## src/rtl/pdm_cic_decimator.sv

```systemverilog
// pdm_cic_decimator: N-stage CIC decimator, 1-bit PDM in, signed PCM out.
// Round-half-up scaling, saturation, valid/ready output with sticky overrun.
module pdm_cic_decimator #(
  parameter int R     = 64,
  parameter int N     = 3,
  parameter int OUT_W = 8
) (
  input  logic                    CLK,
  input  logic                    RST,
  input  logic                    EN,
  input  logic                    IN,
  output logic signed [OUT_W-1:0] OUT,
  output logic                    OUT_VALID,
  input  logic                    OUT_READY,
  output logic                    OVF
);
  localparam int L     = $clog2(R);
  localparam int B     = N * L + 2;
  localparam int SHIFT = N * L - (OUT_W - 1);

  typedef logic signed [B-1:0] acc_t;

  localparam acc_t ONE  = acc_t'(1);
  localparam acc_t MAXV = (ONE <<< (OUT_W - 1)) - ONE;
  localparam acc_t MINV = -(ONE <<< (OUT_W - 1));

  acc_t             integ_q [N];
  acc_t             integ_d [N];
  acc_t             comb_q  [N];
  acc_t             comb_d  [N];
  acc_t             dly_q   [N];
  acc_t             dly_d   [N];
  acc_t             src     [N];
  acc_t             cin_q, cin_d;
  acc_t             x_in, acc;
  acc_t             y, rnd;
  logic [L-1:0]     phase_q, phase_d;
  logic [N:0]       tok_q, tok_d;
  logic             dec;
  logic [OUT_W-1:0] sat;
  logic [OUT_W-1:0] out_q, out_d;
  logic             vld_q, vld_d;
  logic             ovf_q, ovf_d;

  // Integrator cascade sees this cycle's updated value of the stage before.
  always_comb begin
    x_in = IN ? ONE : '1;
    acc  = x_in;
    for (int k = 0; k < N; k++) begin
      acc        = integ_q[k] + acc;
      integ_d[k] = EN ? acc : integ_q[k];
    end
    dec     = EN && (phase_q == '1);
    phase_d = EN ? phase_q + 1'b1 : phase_q;
    cin_d   = dec ? acc : cin_q;
    tok_d   = {tok_q[N-1:0], dec};
  end

  always_comb begin
    src[0] = cin_q;
    for (int k = 1; k < N; k++) begin
      src[k] = comb_q[k-1];
    end
    for (int k = 0; k < N; k++) begin
      comb_d[k] = comb_q[k];
      dly_d[k]  = dly_q[k];
      if (tok_q[k]) begin
        comb_d[k] = src[k] - dly_q[k];
        dly_d[k]  = src[k];
      end
    end
  end

  assign y = comb_q[N-1];

  if (SHIFT > 0) begin : g_round
    localparam acc_t HALF = ONE <<< (SHIFT - 1);
    assign rnd = (y + HALF) >>> SHIFT;
  end else begin : g_pass
    assign rnd = y;
  end

  always_comb begin
    sat = rnd[OUT_W-1:0];
    if (rnd > MAXV) begin
      sat = {1'b0, {(OUT_W-1){1'b1}}};
    end else if (rnd < MINV) begin
      sat = {1'b1, {(OUT_W-1){1'b0}}};
    end
    out_d = out_q;
    vld_d = vld_q;
    ovf_d = ovf_q;
    if (vld_q && OUT_READY) begin
      vld_d = 1'b0;
    end
    // A fresh sample wins over a handshake; losing an unread one is an overrun.
    if (tok_q[N]) begin
      out_d = sat;
      vld_d = 1'b1;
      if (vld_q && !OUT_READY) begin
        ovf_d = 1'b1;
      end
    end
  end

  always_ff @(posedge CLK or negedge RST) begin
    if (!RST) begin
      for (int k = 0; k < N; k++) begin
        integ_q[k] <= '0;
        comb_q[k]  <= '0;
        dly_q[k]   <= '0;
      end
      cin_q   <= '0;
      phase_q <= '0;
      tok_q   <= '0;
      out_q   <= '0;
      vld_q   <= 1'b0;
      ovf_q   <= 1'b0;
    end else begin
      for (int k = 0; k < N; k++) begin
        integ_q[k] <= integ_d[k];
        comb_q[k]  <= comb_d[k];
        dly_q[k]   <= dly_d[k];
      end
      cin_q   <= cin_d;
      phase_q <= phase_d;
      tok_q   <= tok_d;
      out_q   <= out_d;
      vld_q   <= vld_d;
      ovf_q   <= ovf_d;
    end
  end

  assign OUT       = out_q;
  assign OUT_VALID = vld_q;
  assign OVF       = ovf_q;

endmodule

```

## config.mk

```make
export PLATFORM = asap7
export DESIGN_NAME = pdm_cic_decimator
export DESIGN_NICKNAME = d
export VERILOG_FILES = /design/src/rtl/pdm_cic_decimator.sv
export SDC_FILE = /design/constraint.sdc
export NUM_CORES = 1
export LEC_CHECK = 0
export ABC_AREA = 1
export ABC_CLOCK_PERIOD_IN_PS = 1419
export CAP_MARGIN = 25
export CORE_MARGIN = 1
export CORE_UTILIZATION = 40
export CORNER = TC
export DETAILED_ROUTE_END_ITERATION = 10
export DONT_BUFFER_PORTS = 1
export PLACE_DENSITY_LB_ADDON = 0.25
export SLEW_MARGIN = 5
export SYNTH_ARGS = -nofsm -noshare
export SYNTH_HDL_FRONTEND = slang
export SYNTH_SLANG_ARGS = --single-unit
```

## constraint.sdc

```tcl
# times in ps, capacitances in fF
create_clock -name CLK -period 1419 [get_ports CLK]
set_clock_uncertainty 15 [all_clocks]
set_input_delay 212.85 -clock CLK [delete_from_list [all_inputs] [get_ports CLK]]
set_output_delay 212.85 -clock CLK [all_outputs]
set_load 0.5 [all_outputs]
```

==> flow_summary.toml <==
[die]
num_rows = 84
dieArea_sq_um = 624
core_sq_um = 521
die_w_um = 25.0
initial_core_util_pct = 40.6
die_h_um = 25.0
io_pins = 15

[clock_tree]
hold_buffers = 0
cts-buffers-inserted = 14
ctsHtreeMaxLevel = 1
clkSinkCount = 210
clkLatencyLatePin_ps = 85
cts_root_buf = "BUFx8"
clkSlewWorstSetupHoldPaths_ps = 16
postCtsSetupBuffers = 0
clockBufferDepth = 3
cts_tree = "built"
cts_repair_resize_count = 0

[route]
wl_m4_um = 151
totalWireLength_um = 3410
dr_wl_m3_um = 1750
wl_m2_um = 1460
avgViaCountPerCell = 6.64
routedWlPerCell_um = 1.78
first_iter_violations = 261
vias = 12700
dr.pass1.iters = 4
drc = 0
drtAntennaViolNets = 0

[yosys]
ys_types = 40
yosys_most_used_dff = "DFFASRHQNx1"
yosysSeqAreaShare_pct = 37.7
yosys.area.top_type_share_pct = 37.7
synth_top_area_cell = "DFFASRHQNx1"
async_reset_ff_share_pct = 100
synth-seq-cells = 210
synth_cells = 1556
yosysWarnings = 1
synth_top_cells_by_area = "DFFASRHQNx1 38%, NOR2x1 9.6%, AO21x1 8.2%, XOR2x2 6.1%, AOI21x1 5.5%"
synth.cell_area_sq_um = 211
postSynthAreaPerCell_sq_um = 0.136

[finish]
antenna-diode-count = 0
syn_to_final_growth_pct = 7.71
fillCellCount = 2587
drive_gt1_share_pct = 16.1
layout.nets = 1773
fin_area_sq_um = 228

[setup_path]
r2r_end = "cin_q[19]$_DFFE_PN0P_"
rr_worst_depth = 22
worstPathRequired_ps = 1462
startpoint_type = "primary input"
crit_chain = "FAx1 > INVx1 > FAx1 > INVx1 > FAx1 > INVx1 > FAx1 > NAND3x1 > AOI21x1 > AOI21x1 > OAI21x1 > NAND3x1 > AOI21x1 > OAI21x1 > AO22x1 > FAx1 > XOR2x2 > AOI21x1 > AOI21x1 > OAI21x1 > XOR2x1 > AOI21x1"
crit_fanout = 30
r2r_start = "integ_q[40]$_DFFE_PN0P_"
slowest_delay_ps = 82
ff2ff_setup_slack_ps = 644
worstSetupEndpointType = "register"
critPathArrivalTime_ps = 855
cpMaxStageDelayCell = "FAx1"
cpMostUsedCell = "AOI21x1"
path_class = "primary input to register"

[global_routing]
grt_pass1_wl_um = 5670
grt_overflow = 0
grt_use_total_pct = 6.79
grt_max_degree = 211
grt_pass1_vias = 11700

[min_path]
hp-class = "register to register"
whs_path_depth = 1
hold_start = "OVF$_DFFE_PN0P_"
hold_end = "OVF$_DFFE_PN0P_"

[sta]
maxSlewViolCount = 166
tns_ps = 0
setup_viol = 0
period_needed_ps = 812
hold_viol = 0
finalCritPeriodShare_pct = 57.2
fmax_mhz = 1230
rsz0062_at_grt = "no"
slew-limit-headroom_pct = -93.0
tightestPinTransition_ps = 617
whs_ps = 39.6

[place]
hpwl_um = 2480
portBuffers = 0
dpl_cell_area_sq_um = 222
gp_congestion = 0.551

[flow_run]
cap_violations = 0

[run_status]
outcome = "finished with violations"
violations = "max-slew violations"
worst max-delay path by stage:
stage	from	end	depth (start not counted)
after detailed placement	IN	cin_q[19]$_DFFE_PN0P_	22
final	IN	cin_q[19]$_DFFE_PN0P_	22
after global placement	IN	cin_q[19]$_DFFE_PN0P_	22
after CTS	IN	cin_q[19]$_DFFE_PN0P_	22
after global routing	IN	cin_q[19]$_DFFE_PN0P_	22
after floorplan	IN	integ_q[19]$_DFFE_PN0P_	22
metrics by stage:
step | setup WS, ps | instances | utilization (%)
6_report | 607 | 1915 | 43.7
5_1_grt | 584 | 1915 | 43.7
4_1_cts | 610 | 1915 | 43.7
3_5_place_dp | 519 | 1893 | 42.7
3_3_place_gp | 527 | 1893 | 42.7
2_1_floorplan | 577 | 1765 | -
placed cells by master, fill, tap and decap left out, types with 6 or more instances in the layout:
master,synthesis,layout
OAI21x1,75,75
INVx1,233,230
AND3x1,17,17
FAx1,27,27
INVx2,8,11
NAND2x2,18,18
OA21x2,38,38
AOI21x1,100,100
AOI22x1,10,10
AO22x1,13,13
OAI22x1,6,6
NOR2x2,13,13
AO21x1,198,198
NOR3x1,13,13
XOR2x2,81,81
TIEHIx1,1,210
NAND2x1,75,75
BUFx16f,0,12
DFFASRHQNx1,210,210
OR2x2,6,6
NAND3x1,19,19
NOR2x1,232,232
OR3x1,13,13
AND2x2,41,41
XNOR2x2,36,36
flip-flops by register name, indices dropped and copies added (netlist names):
register / cells
y: 10
OUT_VALID: 1
tok_q: 4
phase_q: 6
cin_q: 20
integ_q: 60
OUT: 8
dly_q: 60
comb_q: 40
OVF: 1
per-layer routing:
| layer | vias up | global-route usage [%] | share of wire [%] |
|---|---|---|---|
| M4 | 33 | 1.11 | 4.4 |
| M5 | 0 | 0.822 | 1.4 |
| M1 | 5055 | - | - |
| M6 | 0 | 0 | 0 |
| M2 | 7346 | 16.9 | 43 |
| M7 | - | 0 | 0 |
| M3 | 280 | 14.1 | 51 |
cell type report:
type,instances,area [sq um],share of cell area [%]
multi-input combinational,1060,117,51.6
clock buffer,20,5.23,2.30
sequential,210,79.6,35.0
clock inverter,2,0.175,0.0769
tap,168,4.90,2.15
inverter,241,10.7,4.70
tie,210,9.19,4.04
timing repair buffer,4,0.350,0.154
critical path, delay by kind of cell:
family	cells	cell delay, ps
xor gates and xnor gates	2	90
adders and majority gates	5	239
AOI/OAI and AO/OA	10	203
buffers and inverters	3	68
and+or+nand+nor	2	35
Yosys cell counts (all sizes together), types with 17 or more instances:
| master | n |
|---|---|
| AND2 | 41 |
| AND3 | 17 |
| AO21 | 200 |
| AOI21 | 100 |
| BUF | 44 |
| DFFASRHQN | 210 |
| FA | 27 |
| INV | 241 |
| NAND2 | 93 |
| NAND3 | 19 |
| NOR2 | 245 |
| OA21 | 38 |
| OAI21 | 75 |
| XNOR2 | 38 |
| XOR2 | 85 |
kinds of logic after synthesis:
logic type      after synthesis  share of synthesized area [%]
flops                       210                           37.7
compound gates              453                           22.5
simple gates                452                           20.7
buf+inv                     285                           6.73
xor+xnor                    123                           9.38
fa+ha+maj                    32                           2.92
other cells                   1                         0.0207
Power is not shown: default switching activity piles up to over one toggle a cycle in this logic, so the estimate is an artifact.
